`src/rtl/y_fetch_queue.sv`:
```
// y_fetch_queue: instruction fetch unit with a small in-order instruction queue.
// Issues at most one memory request at a time and queues {instruction, pc}
// pairs for the consumer. A redirect flushes the queue and retargets the fetch
// PC. Any response already in flight is dropped so that no pre-redirect
// instruction ever reaches the consumer.
module y_fetch_queue #(
    parameter int WIDTH = 32,
    parameter int DEPTH = 4,
    parameter int STEP  = 4
) (
    input  logic                       clk,
    input  logic                       INT_n,
    input  logic [WIDTH-1:0]           entryPoint,
    output logic                       imem_req,
    output logic [WIDTH-1:0]           imem_addr,
    input  logic                       imem_gnt,
    input  logic                       imem_rvalid,
    input  logic [WIDTH-1:0]           imem_rdata,
    input  logic                       redirect,
    input  logic [WIDTH-1:0]           redirect_pc,
    output logic                       out_valid,
    output logic [WIDTH-1:0]           out_ins,
    output logic [WIDTH-1:0]           out_pc,
    input  logic                       out_ready,
    output logic [$clog2(DEPTH):0]     count
);

    localparam int AW = $clog2(DEPTH);
    localparam int CW = AW + 1;
    localparam logic [CW-1:0]    FULL   = CW'(DEPTH);
    localparam logic [WIDTH-1:0] STEP_W = WIDTH'(STEP);

    typedef enum logic [1:0] {BOOT, REQ, WAIT, DRAIN} state_t;

    state_t           state, state_nxt;
    logic [WIDTH-1:0] fetch_pc, fetch_pc_nxt;
    logic [WIDTH-1:0] req_pc;
    logic [AW-1:0]    head, tail;
    logic [CW-1:0]    cnt;
    logic [WIDTH-1:0] ins_q [DEPTH];
    logic [WIDTH-1:0] pc_q  [DEPTH];

    logic push, pop, flush, req_fire;

    // The PC register is the fetch address, so it stays stable while a request waits for grant.
    assign imem_req  = (state == REQ) && (cnt < FULL);
    assign imem_addr = fetch_pc;
    assign req_fire  = imem_req && imem_gnt;

    assign out_valid = (cnt != '0);
    assign out_ins   = out_valid ? ins_q[head] : '0;
    assign out_pc    = out_valid ? pc_q[head]  : '0;
    assign count     = cnt;

    // A redirect wins over both ends of the queue.
    assign pop = out_valid && out_ready && !flush;

    // Next-state, next fetch PC, push and flush decisions.
    always_comb begin
        state_nxt    = state;
        fetch_pc_nxt = fetch_pc;
        push         = 1'b0;
        flush        = 1'b0;
        case (state)
            BOOT: begin
                state_nxt    = REQ;
                fetch_pc_nxt = entryPoint;
            end
            REQ: begin
                if (redirect) begin
                    flush        = 1'b1;
                    fetch_pc_nxt = redirect_pc;
                    // A request granted in this cycle is now stale and must be drained.
                    state_nxt    = req_fire ? DRAIN : REQ;
                end else if (req_fire) begin
                    fetch_pc_nxt = fetch_pc + STEP_W;
                    state_nxt    = WAIT;
                end
            end
            WAIT: begin
                if (redirect) begin
                    flush        = 1'b1;
                    fetch_pc_nxt = redirect_pc;
                    // If the stale response is arriving right now it is dropped here,
                    // because no further response will come for DRAIN to absorb.
                    state_nxt    = imem_rvalid ? REQ : DRAIN;
                end else if (imem_rvalid) begin
                    push      = 1'b1;
                    state_nxt = REQ;
                end
            end
            DRAIN: begin
                if (redirect) begin
                    flush        = 1'b1;
                    fetch_pc_nxt = redirect_pc;
                end
                if (imem_rvalid) begin
                    state_nxt = REQ;
                end
            end
            default: state_nxt = BOOT;
        endcase
    end

    // FSM state, fetch PC and the PC of the outstanding request.
    always_ff @(posedge clk or negedge INT_n) begin
        if (!INT_n) begin
            state    <= BOOT;
            fetch_pc <= '0;
            req_pc   <= '0;
        end else begin
            state    <= state_nxt;
            fetch_pc <= fetch_pc_nxt;
            if (req_fire) begin
                req_pc <= fetch_pc;
            end
        end
    end

    // Queue pointers and occupancy.
    always_ff @(posedge clk or negedge INT_n) begin
        if (!INT_n) begin
            head <= '0;
            tail <= '0;
            cnt  <= '0;
        end else if (flush) begin
            head <= '0;
            tail <= '0;
            cnt  <= '0;
        end else begin
            if (push) begin
                tail <= tail + 1'b1;
            end
            if (pop) begin
                head <= head + 1'b1;
            end
            case ({push, pop})
                2'b10:   cnt <= cnt + 1'b1;
                2'b01:   cnt <= cnt - 1'b1;
                default: cnt <= cnt;
            endcase
        end
    end

    // Queue storage: write the returned instruction and its PC at the tail.
    always_ff @(posedge clk or negedge INT_n) begin
        if (!INT_n) begin
            for (int i = 0; i < DEPTH; i++) begin
                ins_q[i] <= '0;
                pc_q[i]  <= '0;
            end
        end else if (push) begin
            ins_q[tail] <= imem_rdata;
            pc_q[tail]  <= req_pc;
        end
    end

endmodule
```
`config.mk`:
```
export PLATFORM = asap7
export DESIGN_NAME = y_fetch_queue
export DESIGN_NICKNAME = d
export VERILOG_FILES = /design/src/rtl/y_fetch_queue.sv
export SDC_FILE = /design/constraint.sdc
export NUM_CORES = 1
export LEC_CHECK = 0
export BUFFER_PORTS_ARGS = -buffer_cell BUFx3_ASAP7_75t_R
export CAP_MARGIN = 20
export CORE_ASPECT_RATIO = 0.8
export CORE_MARGIN = 1.2
export CORE_UTILIZATION = 50
export CORNER = BC
export CTS_BUF_LIST = BUFx4_ASAP7_75t_R BUFx8_ASAP7_75t_R
export CTS_CLUSTER_DIAMETER = 40
export CTS_CLUSTER_SIZE = 14
export DETAILED_ROUTE_END_ITERATION = 6
export PLACE_DENSITY = 0.75
export SLEW_MARGIN = 20
export SYNTH_ARGS = -nofsm -noshare
export SYNTH_HDL_FRONTEND = slang
export SYNTH_SLANG_ARGS = --single-unit
```
`constraint.sdc`:
```
# times in ps, capacitances in fF
create_clock -name clk -period 203 [get_ports clk]
set_input_delay 60.9 -clock clk [delete_from_list [all_inputs] [get_ports clk]]
set_output_delay 60.9 -clock clk [all_outputs]
set_load 3 [all_outputs]
```
==> out/metrics.csv, run 1 <==
metric,value,unit
"Clk pin slew, worst setup/hold paths",15,ps
Placer Congestion,0.576,
dpl ws,-25.9,ps
power share of the combinational group,0.524,
Adder-Cell Fraction of Synth Area,0,
pwr dens,28100,mW/mm^2
RSZ-0062 raised after global routing,true,
IO Count,203,
CP max-delay cell,DFFASRHQNx1,
CTS root buf,BUFx8,
first-pass GRT wire length,9770,microns
Max Cap Viol,0,
critical path arrival,247,ps
Area contributors post-synth,"DFFASRHQNx1 (49%), NAND2x1 (8.0%), OA21x2 (6.8%), OA211x2 (6.1%), AO21x1 (5.3%)",
Area Overhead vs Synth,29.6,%
die area,626,sq um
Synth Register Bits,329,
drt drc,0,
htree depth,1,
HPWL after detailed placement,4450,microns
sw frac,0.366,
Mapped Cells,1786,
Pins Over Slew Limit,0,
final setup fails,197,
clock buffer depth,3,
fraction of layout cells with a size suffix above 1,0.423,
Yosys warning count,1,
TritonCTS sink count,329,
mapped cell area,256,sq um
GRT Total Usage,0.120,
share of the synthesized area in the top cell type,0.488,
CP max stage delay,47,ps
GRT overflow,0,
run status,"finished, violations left",
Cell Int Power,0.00591,W
largest net degree at the start of global routing,57,
"top cells by count, synth","DFFASRHQNx1 (329), NAND2x1 (234), INVx1 (179)",
XOR/XNOR Fraction of Synth Area,0.00314,
dominant combinational cell family by area after synthesis,compound AO/OA/AOI/OAI gates,
cell family with most CP delay,buffers and inverters,
Rows,74,
"Seq/Total Area, Yosys",0.488,
most frequent cell after synthesis,DFFASRHQNx1,
Final WS setup,-105,ps
final std cells w/o fill,2705,
setup_tns,-7214,ps
"antenna viol nets, final",0,
Routed M3 length,3220,microns
drt total wl,6590,microns
nature of the critical path startpoint,register,
ys flop type,DFFASRHQNx1,
CP cell instances,"BUFx10, BUFx12f, NAND2x1, OA211x2, OA21x2, BUFx6f",
Diodes inserted,0,
TritonRoute pass-1 iters,4,
Core Area,504,sq um
DR vias/cell,7.46,
failing checks,negative setup slack,
cts bufs inserted,27,
Final Hold Fails,0,
Worst Clk Skew,4.49,ps
routed length on M4,889,microns
peak supply drop,8250,uV
wire per inst,2.44,microns
Final nets,2622,
Worst R2R Setup Slack,-22,ps
CP max FO,19,
Cells after DPL,2534,
clock latency on the worst-skew pair,66,ps
average size of a mapped cell,0.143,sq um
Hold Path Class,primary input to register,
Static Leakage,212,nW
period utilization,1.52,
Fmax,3250,MHz
Worst Path Required,142,ps
clock power share,0.149,
Port Buffers,202,
Synth area leader,DFFASRHQNx1,
compound-gate portion of the synthesized area,0.251,
via total after detailed routing,20200,
number of global-route vias before repair,18000,
Flop pwr share,0.327,
Die Span X,27.7,microns
WP buf/inv,3,
Least-Margin Pin Slew,145,ps
critical path type,register to primary output,
DRT M2 WL,2260,microns
starting density of the core,0.507,
"FFs w/ async S/R, synth",1.00,
Tmin final,308,ps
Simple-Gate Fraction of Synth Area,0.185,
Rel. slew slack,0.548,
CTS tree,built,
Worst setup EP type,primary output,
Die Ht,22.6,microns
P_sw,0.00341,W
library cells used by synthesis,38,
First DRT Iteration DRCs,479,
[timing repair]
action,4_1_cts,5_1_grt
setup buffers,91,35
cloned,4,14
endpoints found under the setup margin,154,233
hold buffers,1,1
gates resized for setup,173,84
pin swaps,29,32
hold endpoints to repair,14,1
[placed cells by master (no fill, tap or decap), drive strengths merged]
master,count
AND2,143
AND3,14
AND4,5
AO21,157
AO22,8
AO221,19
AO222,3
AO32,10
AOI21,72
AOI22,10
AOI221,4
BUF,546
DFFASRHQN,329
INV,181
NAND2,234
NAND3,1
NOR2,75
NOR3,2
OA21,171
OA211,133
OA22,1
OAI21,9
OAI22,1
OR2,5
OR3,28
OR4,19
OR5,5
TIEHI,329
XNOR2,4
XOR2,1
[layout make-up]
| class | instances | area, sq um |
|---|---|---|
| tie cells | 329 | 14.4 |
| clock buffers | 27 | 4.72 |
| inverters | 180 | 8.75 |
| flip-flops and latches | 329 | 125 |
| repair buffers | 519 | 58.9 |
| fillers | 2438 | 173 |
| well taps | 186 | 5.42 |
| clock inverters | 1 | 0.102 |
| multi-input cells | 1134 | 114 |
[routing by layer]
metal / share of wire / vias up / track usage
M2: 0.34 / 11100 / 0.292
M4: 0.13 / 219 / 0.0271
M3: 0.49 / 1732 / 0.246
M5: 0.033 / 0 / 0.0229
M6: 0 / 0 / 0
M7: 0 / - / 0
M1: - / 7103 / -
[cells by family (layout without fill, tap and decap cells)]
family                 count (synthesis)  after routing
AND/OR/NAND/NOR                      531            531
other                                  1            329
XOR/XNOR                               5              5
AO/OA/AOI/OAI                        598            598
buffers and inverters                322            727
flip-flops                           329            329
[flip-flops by register name, summed over array words and instances, names as in the netlist]
register and cells:
pc_q 128, count 3, imem_addr 32, req_pc 32, state 2, head 2
tail 2, ins_q 128
[final timing paths]
| kind | endpoint | startpoint | depth (start not counted) |
|---|---|---|---|
| min reg2reg | pc_q[117]$_DFFE_PN0P_ | pc_q[117]$_DFFE_PN0P_ | 1 |
| min in group asynchronous | ins_q[50]$_DFFE_PN0P_ | INT_n | 3 |
| min | imem_addr[0]$_DFFE_PN0P_ | entryPoint[0] | 2 |
| max in group asynchronous | pc_q[50]$_DFFE_PN0P_ | INT_n | 4 |
| max | out_pc[0] | head[0]$_DFFE_PN0P_ | 6 |
| max reg2reg | imem_addr[13]$_DFFE_PN0P_ | count[2]$_DFFE_PN0P_ | 8 |
[per-stage QoR]
step	hold slack (ps)	utilization	total power (W)	area, sq um
global placement	39.4	0.600	0.00698	302
finish	7.24	0.657	0.00932	331
global route	3.87	0.657	0.00957	331
floorplan	38.4	-	0.00589	272
CTS	2.80	0.639	0.00898	322
detailed placement	39.7	0.600	0.00702	302
[power groups by stage]
| stage | Sequential [W] | Combinational, W | Clock [W] |
|---|---|---|---|
| 2_1_floorplan | 0.00303 | 0.00287 | 0 |
| 3_3_place_gp | 0.00308 | 0.00390 | 0 |
| 3_5_place_dp | 0.00309 | 0.00393 | 0 |
| 4_1_cts | 0.00303 | 0.00456 | 0.00139 |
| 5_1_grt | 0.00307 | 0.00504 | 0.00146 |
| 6_report | 0.00305 | 0.00488 | 0.00139 |
Power figures use the tool's default switching activity.
==> run 2, diff against run 1 <==
--- a/config.mk
+++ b/config.mk
@@ -15,7 +15,7 @@
 export CTS_CLUSTER_DIAMETER = 40
 export CTS_CLUSTER_SIZE = 14
 export DETAILED_ROUTE_END_ITERATION = 6
-export PLACE_DENSITY = 0.75
+export PLACE_DENSITY = 0.72
 export SLEW_MARGIN = 20
 export SYNTH_ARGS = -nofsm -noshare
 export SYNTH_HDL_FRONTEND = slang
==> constraint.sdc (replaced) <==
# times in ps, capacitances in fF
create_clock -name clk -period 346 [get_ports clk]
set_input_delay 103.8 -clock clk [delete_from_list [all_inputs] [get_ports clk]]
set_output_delay 103.8 -clock clk [all_outputs]
set_load 3 [all_outputs]
==> out/metrics.csv, run 2 (synthesized netlist as in run 1, its figures left out) <==
metric,value,unit,change
clock latency on the worst-skew pair,66,ps,about the same
critical path type,register to primary output,,unchanged
critical path arrival,247,ps,about the same
htree depth,1,,unchanged
drt drc,0,,unchanged
fraction of layout cells with a size suffix above 1,0.343,,was 0.423
Max Cap Viol,0,,unchanged
drt total wl,6010,microns,was 6590 microns
GRT Total Usage,0.111,,was 0.120
CP max-delay cell,DFFASRHQNx1,,unchanged
final std cells w/o fill,2458,,was 2705
clock power share,0.164,,was 0.149
clock buffer depth,3,,unchanged
TritonRoute pass-1 iters,4,,unchanged
Fmax,2850,MHz,
Routed M3 length,2880,microns,was 3220 microns
largest net degree at the start of global routing,76,,was 57
Final nets,2375,,was 2622
failing checks,negative setup slack,,unchanged
worst r2r path cells,5,,was 8
Rows,74,,unchanged
Worst R2R Setup Slack,82,ps,was -22 ps
Critical Path Most Common Cell,BUFx3,,
final setup fails,25,,was 197
RSZ-0062 raised after global routing,true,,unchanged
CTS tree,built,,unchanged
Diodes inserted,0,,unchanged
nature of the critical path startpoint,register,,unchanged
Tmin final,350,ps,
Worst Path Required,242,ps,was 142 ps
number of global-route vias before repair,16900,,was 18000
Placer Congestion,0.579,,was 0.576
TritonCTS sink count,329,,unchanged
routed length on M4,669,microns,was 889 microns
DRT M2 WL,2230,microns,was 2260 microns
"antenna viol nets, final",0,,unchanged
Hold Path Class,primary input to async pin,,was primary input to register
cts bufs inserted,27,,unchanged
power share of the combinational group,0.465,,was 0.524
CP cell instances,"BUFx6f, BUFx3, NAND2x1, OA211x2, OA21x2, BUFx3",,"was BUFx10, BUFx12f, NAND2x1, OA211x2, OA21x2, BUFx6f"
Port Buffers,202,,unchanged
GRT overflow,0,,unchanged
period utilization,1.01,,
Rel. slew slack,0.379,,was 0.548
Flop pwr share,0.371,,was 0.327
Cell Int Power,0.00305,W,was 0.00591 W
Cells after DPL,2413,,was 2534
dpl cell area,289,sq um,was 302 sq um
peak supply drop,5870,uV,was 8250 uV
CP max stage delay,54,ps,was 47 ps
"leading cell types in the layout, fill and taps excluded","DFFASRHQNx1 (329), TIEHIx1 (329), BUFx3 (236)",,"was BUFx3 (330), DFFASRHQNx1 (329), TIEHIx1 (329)"
die area,626,sq um,unchanged
HPWL after detailed placement,4070,microns,was 4450 microns
Static Leakage,172,nW,was 212 nW
"Design Area, Final",297,sq um,was 331 sq um
First DRT Iteration DRCs,529,,was 479
Pins Over Slew Limit,0,,unchanged
pwr dens,16500,mW/mm^2,was 28100 mW/mm^2
Core Area,504,sq um,unchanged
Final Hold Fails,0,,unchanged
Worst Clk Skew,4.23,ps,was 4.49 ps
P_sw,0.00186,W,was 0.00341 W
starting density of the core,0.507,,unchanged
sw frac,0.379,,was 0.366
"Clk pin slew, worst setup/hold paths",16,ps,was 15 ps
Top Registers,"ins_q: 128 flops, pc_q: 128 flops",,unchanged
Area Overhead vs Synth,16.3,%,was 29.6%
first-pass GRT wire length,9100,microns,was 9770 microns
Worst setup EP type,primary output,,unchanged
IO Count,203,,unchanged
via total after detailed routing,18700,,was 20200
CTS root buf,BUFx8,,unchanged
wire per inst,2.44,microns,about the same
Die Ht,22.6,microns,unchanged
Least-Margin Pin Slew,199,ps,was 145 ps
CP max FO,12,,was 19
Die Span X,27.7,microns,unchanged
DR vias/cell,7.62,,was 7.46
run status,"finished, violations left",,unchanged
post-layout util,0.590,,was 0.657
Final WS setup,-4.50,ps,was -105 ps
Hold Buf Count CTS,0,,was 1
==> run 2: final cells by class <==
| cell class | instances | area (sq um) |
|---|---|---|
| repair buffers | 272 | 27.1 |
| inverters | 180 | 7.89 |
| flip-flops and latches | 329 | 125 |
| multi-input cells | 1134 | 113 |
| well taps | 186 | 5.42 |
| fillers | 2682 | 207 |
| tie cells | 329 | 14.4 |
| clock inverters | 1 | 0.102 |
| clock buffers | 27 | 4.72 |
==> run 2: power groups by stage <==
| stage | Combinational (W) | Clock (W) | Sequential [W] |
|---|---|---|---|
| after floorplan | 0.00163 | 0 | 0.00178 |
| after global placement | 0.00213 | 0 | 0.00185 |
| after detailed placement | 0.00214 | 0 | 0.00185 |
| after CTS | 0.00217 | 0.000816 | 0.00182 |
| after global routing | 0.00238 | 0.000856 | 0.00184 |
| final | 0.00228 | 0.000807 | 0.00182 |
==> run 2: worst max-delay path, delay by kind of cell, from the launching register on <==
family | cells | cell delay (ps)
AOI/OAI and AO/OA | 2 | 45
and+or+nand+nor | 1 | 8
DFF | 1 | 54
buffers and inverters | 3 | 65
==> run 2: worst paths after layout <==
kind,from,to
setup / recovery,head[0]$_DFFE_PN0P_,out_pc[0]
hold / removal,INT_n,ins_q[82]$_DFFE_PN0P_
setup reg to reg,state[0]$_DFFE_PN0P_,pc_q[45]$_DFFE_PN0P_
hold reg to reg,pc_q[110]$_DFFE_PN0P_,pc_q[110]$_DFFE_PN0P_
max in group asynchronous,INT_n,imem_addr[26]$_DFFE_PN0P_
min in group clk,pc_q[110]$_DFFE_PN0P_,pc_q[110]$_DFFE_PN0P_
==> run 2: metrics by stage <==
step	hold slack [ps]	TNS, ps	worst slack, ps	total power [W]
3_3_place_gp	39.3	0	47.7	0.00398
3_5_place_dp	39.7	0	47.1	0.00399
6_report	36.9	-57.2	-4.50	0.00491
5_1_grt	33.9	-230	-9.41	0.00507
4_1_cts	35.2	-0.624	-0.586	0.00481
2_1_floorplan	38.4	0	82.3	0.00341
==> run 2: repair_timing <==
item                                    4_1_cts  5_1_grt
gates cloned                                  0        7
endpoints found under the hold margin         0        0
setup buffers                                 2        8
endpoints found under the setup margin       49       61
gates resized for setup                      17       30
pin swaps                                     0        4
==> run 2: layer usage <==
| metal | global-route usage | share of wire |
|---|---|---|
| M7 | 0 | 0 |
| M6 | 0 | 0 |
| M5 | 0.0242 | 0.037 |
| M4 | 0.0216 | 0.11 |
| M3 | 0.223 | 0.48 |
| M2 | 0.277 | 0.37 |
==> run 3, diff against run 2 <==
--- a/config.mk
+++ b/config.mk
@@ -5,7 +5,7 @@
 export SDC_FILE = /design/constraint.sdc
 export NUM_CORES = 1
 export LEC_CHECK = 0
-export BUFFER_PORTS_ARGS = -buffer_cell BUFx3_ASAP7_75t_R
+export BUFFER_PORTS_ARGS = -buffer_cell BUFx2_ASAP7_75t_R
 export CAP_MARGIN = 20
 export CORE_ASPECT_RATIO = 0.8
 export CORE_MARGIN = 1.2
@@ -15,6 +15,7 @@
 export CTS_CLUSTER_DIAMETER = 40
 export CTS_CLUSTER_SIZE = 14
 export DETAILED_ROUTE_END_ITERATION = 6
+export MAX_ROUTING_LAYER = M5
 export PLACE_DENSITY = 0.72
 export SLEW_MARGIN = 20
 export SYNTH_ARGS = -nofsm -noshare
==> out/metrics.csv, run 3 (synthesized netlist as in run 1, its figures left out) <==
metric,value,unit,change
GRT Total Usage,0.144,,was 0.111
Rel. slew slack,0.460,,was 0.379
failing checks,negative setup slack,,unchanged
Worst Clk Skew,4.66,ps,was 4.23 ps
peak supply drop,4410,uV,was 5870 uV
largest net degree at the start of global routing,63,,was 76
Final WS setup,-3.68,ps,was -4.50 ps
critical path arrival,246,ps,was 247 ps
Die Span X,27.7,microns,unchanged
clock buffer depth,3,,unchanged
Flop pwr share,0.380,,was 0.371
Rows,74,,unchanged
Diodes inserted,0,,unchanged
TritonRoute pass-1 iters,4,,unchanged
Cell Int Power,0.00294,W,was 0.00305 W
routed length on M4,680,microns,was 669 microns
Cells after DPL,2420,,was 2413
Fmax,2860,MHz,was 2850 MHz
post-layout util,0.584,,was 0.590
Worst R2R Setup Slack,91,ps,was 82 ps
Routed M3 length,2820,microns,was 2880 microns
Max Cap Viol,0,,unchanged
CP max FO,33,,was 12
Worst Path Required,242,ps,about the same
Final nets,2370,,was 2375
Port Buffers,202,,unchanged
Tmin final,350,ps,about the same
end of the worst register-to-register path,imem_addr[31]$_DFFE_PN0P_,,was pc_q[45]$_DFFE_PN0P_
clock latency on the worst-skew pair,66,ps,about the same
drt drc,0,,unchanged
cts bufs inserted,27,,unchanged
First DRT Iteration DRCs,470,,was 529
Pins Over Slew Limit,0,,unchanged
"antenna viol nets, final",0,,unchanged
Hold WS,38.6,ps,was 36.9 ps
Area Overhead vs Synth,15.1,%,was 16.3%
htree depth,1,,unchanged
clock power share,0.169,,was 0.164
Final Hold Fails,0,,unchanged
Static Leakage,166,nW,was 172 nW
Die Ht,22.6,microns,unchanged
DR vias/cell,7.59,,was 7.62
DRT M2 WL,2190,microns,was 2230 microns
Worst setup EP type,primary output,,unchanged
critical path type,register to primary output,,unchanged
fraction of layout cells with a size suffix above 1,0.342,,was 0.343
P_sw,0.00184,W,was 0.00186 W
Hold Path Class,primary input to async pin,,unchanged
period utilization,1.01,,about the same
drt total wl,5880,microns,was 6010 microns
final setup fails,29,,was 25
Reg-to-Reg Start,imem_addr[2]$_DFFE_PN0P_,,was state[0]$_DFFE_PN0P_
GRT overflow,0,,unchanged
CTS tree,built,,unchanged
Top Registers,"ins_q: 128 flops, pc_q: 128 flops",,unchanged
starting density of the core,0.507,,unchanged
HPWL after detailed placement,4060,microns,was 4070 microns
via total after detailed routing,18600,,was 18700
TritonCTS sink count,329,,unchanged
Placer Congestion,0.639,,was 0.579
final std cells w/o fill,2454,,was 2458
dpl ws,44.1,ps,was 47.1 ps
nature of the critical path startpoint,register,,unchanged
"Clk pin slew, worst setup/hold paths",14,ps,was 16 ps
sw frac,0.385,,was 0.379
power share of the combinational group,0.451,,was 0.465
wire per inst,2.39,microns,was 2.44 microns
IO Count,203,,unchanged
die area,626,sq um,unchanged
RSZ-0062 raised after global routing,true,,unchanged
CTS root buf,BUFx8,,unchanged
"leading cell types in the layout, fill and taps excluded","DFFASRHQNx1 (329), TIEHIx1 (329), NAND2x1 (226)",,"was DFFASRHQNx1 (329), TIEHIx1 (329), BUFx3 (236)"
Least-Margin Pin Slew,173,ps,was 199 ps
number of global-route vias before repair,16900,,about the same
Core Area,504,sq um,unchanged
run status,"finished, violations left",,unchanged
worst r2r path cells,5,,unchanged
first-pass GRT wire length,9130,microns,was 9100 microns
pwr dens,16200,mW/mm^2,was 16500 mW/mm^2
-- run 3: metal layers --
metal  GRT usage  part of all wire  vias to the layer above
M4        0.0252              0.12                      201
M1             -                 -                     6601
M6             -                 0                        0
M7             -                 0                        -
M3         0.220              0.48                     1322
M5        0.0201             0.032                        0
M2         0.276              0.37                    10500
-- run 3: through the flow --
step | total power (W) | setup TNS (ps) | instance area, sq um
6_report | 0.00478 | -54.6 | 294
5_1_grt | 0.00494 | -401 | 294
4_1_cts | 0.00471 | -1.24 | 292
3_5_place_dp | 0.00390 | 0 | 287
3_3_place_gp | 0.00389 | 0 | 287
2_1_floorplan | 0.00341 | 0 | 270
-- run 3: cell type report --
| class | count | area [sq um] |
|---|---|---|
| Fill cell | 2689 | 210 |
| Sequential cell | 329 | 125 |
| Multi-Input combinational cell | 1134 | 113 |
| Timing Repair Buffer | 267 | 23.9 |
| Tie cell | 329 | 14.4 |
| Inverter | 180 | 7.89 |
| Tap cell | 186 | 5.42 |
| Clock buffer | 27 | 4.72 |
| Clock inverter | 2 | 0.175 |
-- run 3: how the worst max path moves through the flow --
stage                                    from                    end  slack [ps]
final                     head[1]$_DFFE_PN0P_            out_ins[23]          -4
after global routing      head[0]$_DFFE_PN0P_              out_pc[5]         -12
after CTS                 head[0]$_DFFE_PN0P_             out_pc[12]        -0.7
after floorplan           head[0]$_DFFE_PN0P_            out_ins[10]          82
after global placement               redirect  ins_q[91]$_DFFE_PN0P_          45
after detailed placement             redirect  ins_q[91]$_DFFE_PN0P_          44
-- run 3: power groups by stage --
stage | Combinational, W | Sequential, W | Clock [W]
after floorplan | 0.00163 | 0.00178 | 0
after global placement | 0.00205 | 0.00184 | 0
after detailed placement | 0.00206 | 0.00184 | 0
after CTS | 0.00208 | 0.00181 | 0.000817
after global routing | 0.00224 | 0.00183 | 0.000859
final | 0.00215 | 0.00182 | 0.000810
-- run 3: timing repair --
| action | CTS | global route |
|---|---|---|
| resized for setup | 12 | 43 |
| pin swaps | 0 | 25 |
| gates cloned | 0 | 3 |
| setup buffers | 2 | 1 |
| hold buffers | 0 | 0 |
| endpoints found under the setup margin | 62 | 59 |
-- run 3: worst max-delay path, cell delays in order, from the launching register on --
cell and delay (ps):
DFFASRHQNx1 50, BUFx3 34, OA211x2 46, OA21x2 18, BUFx2 17
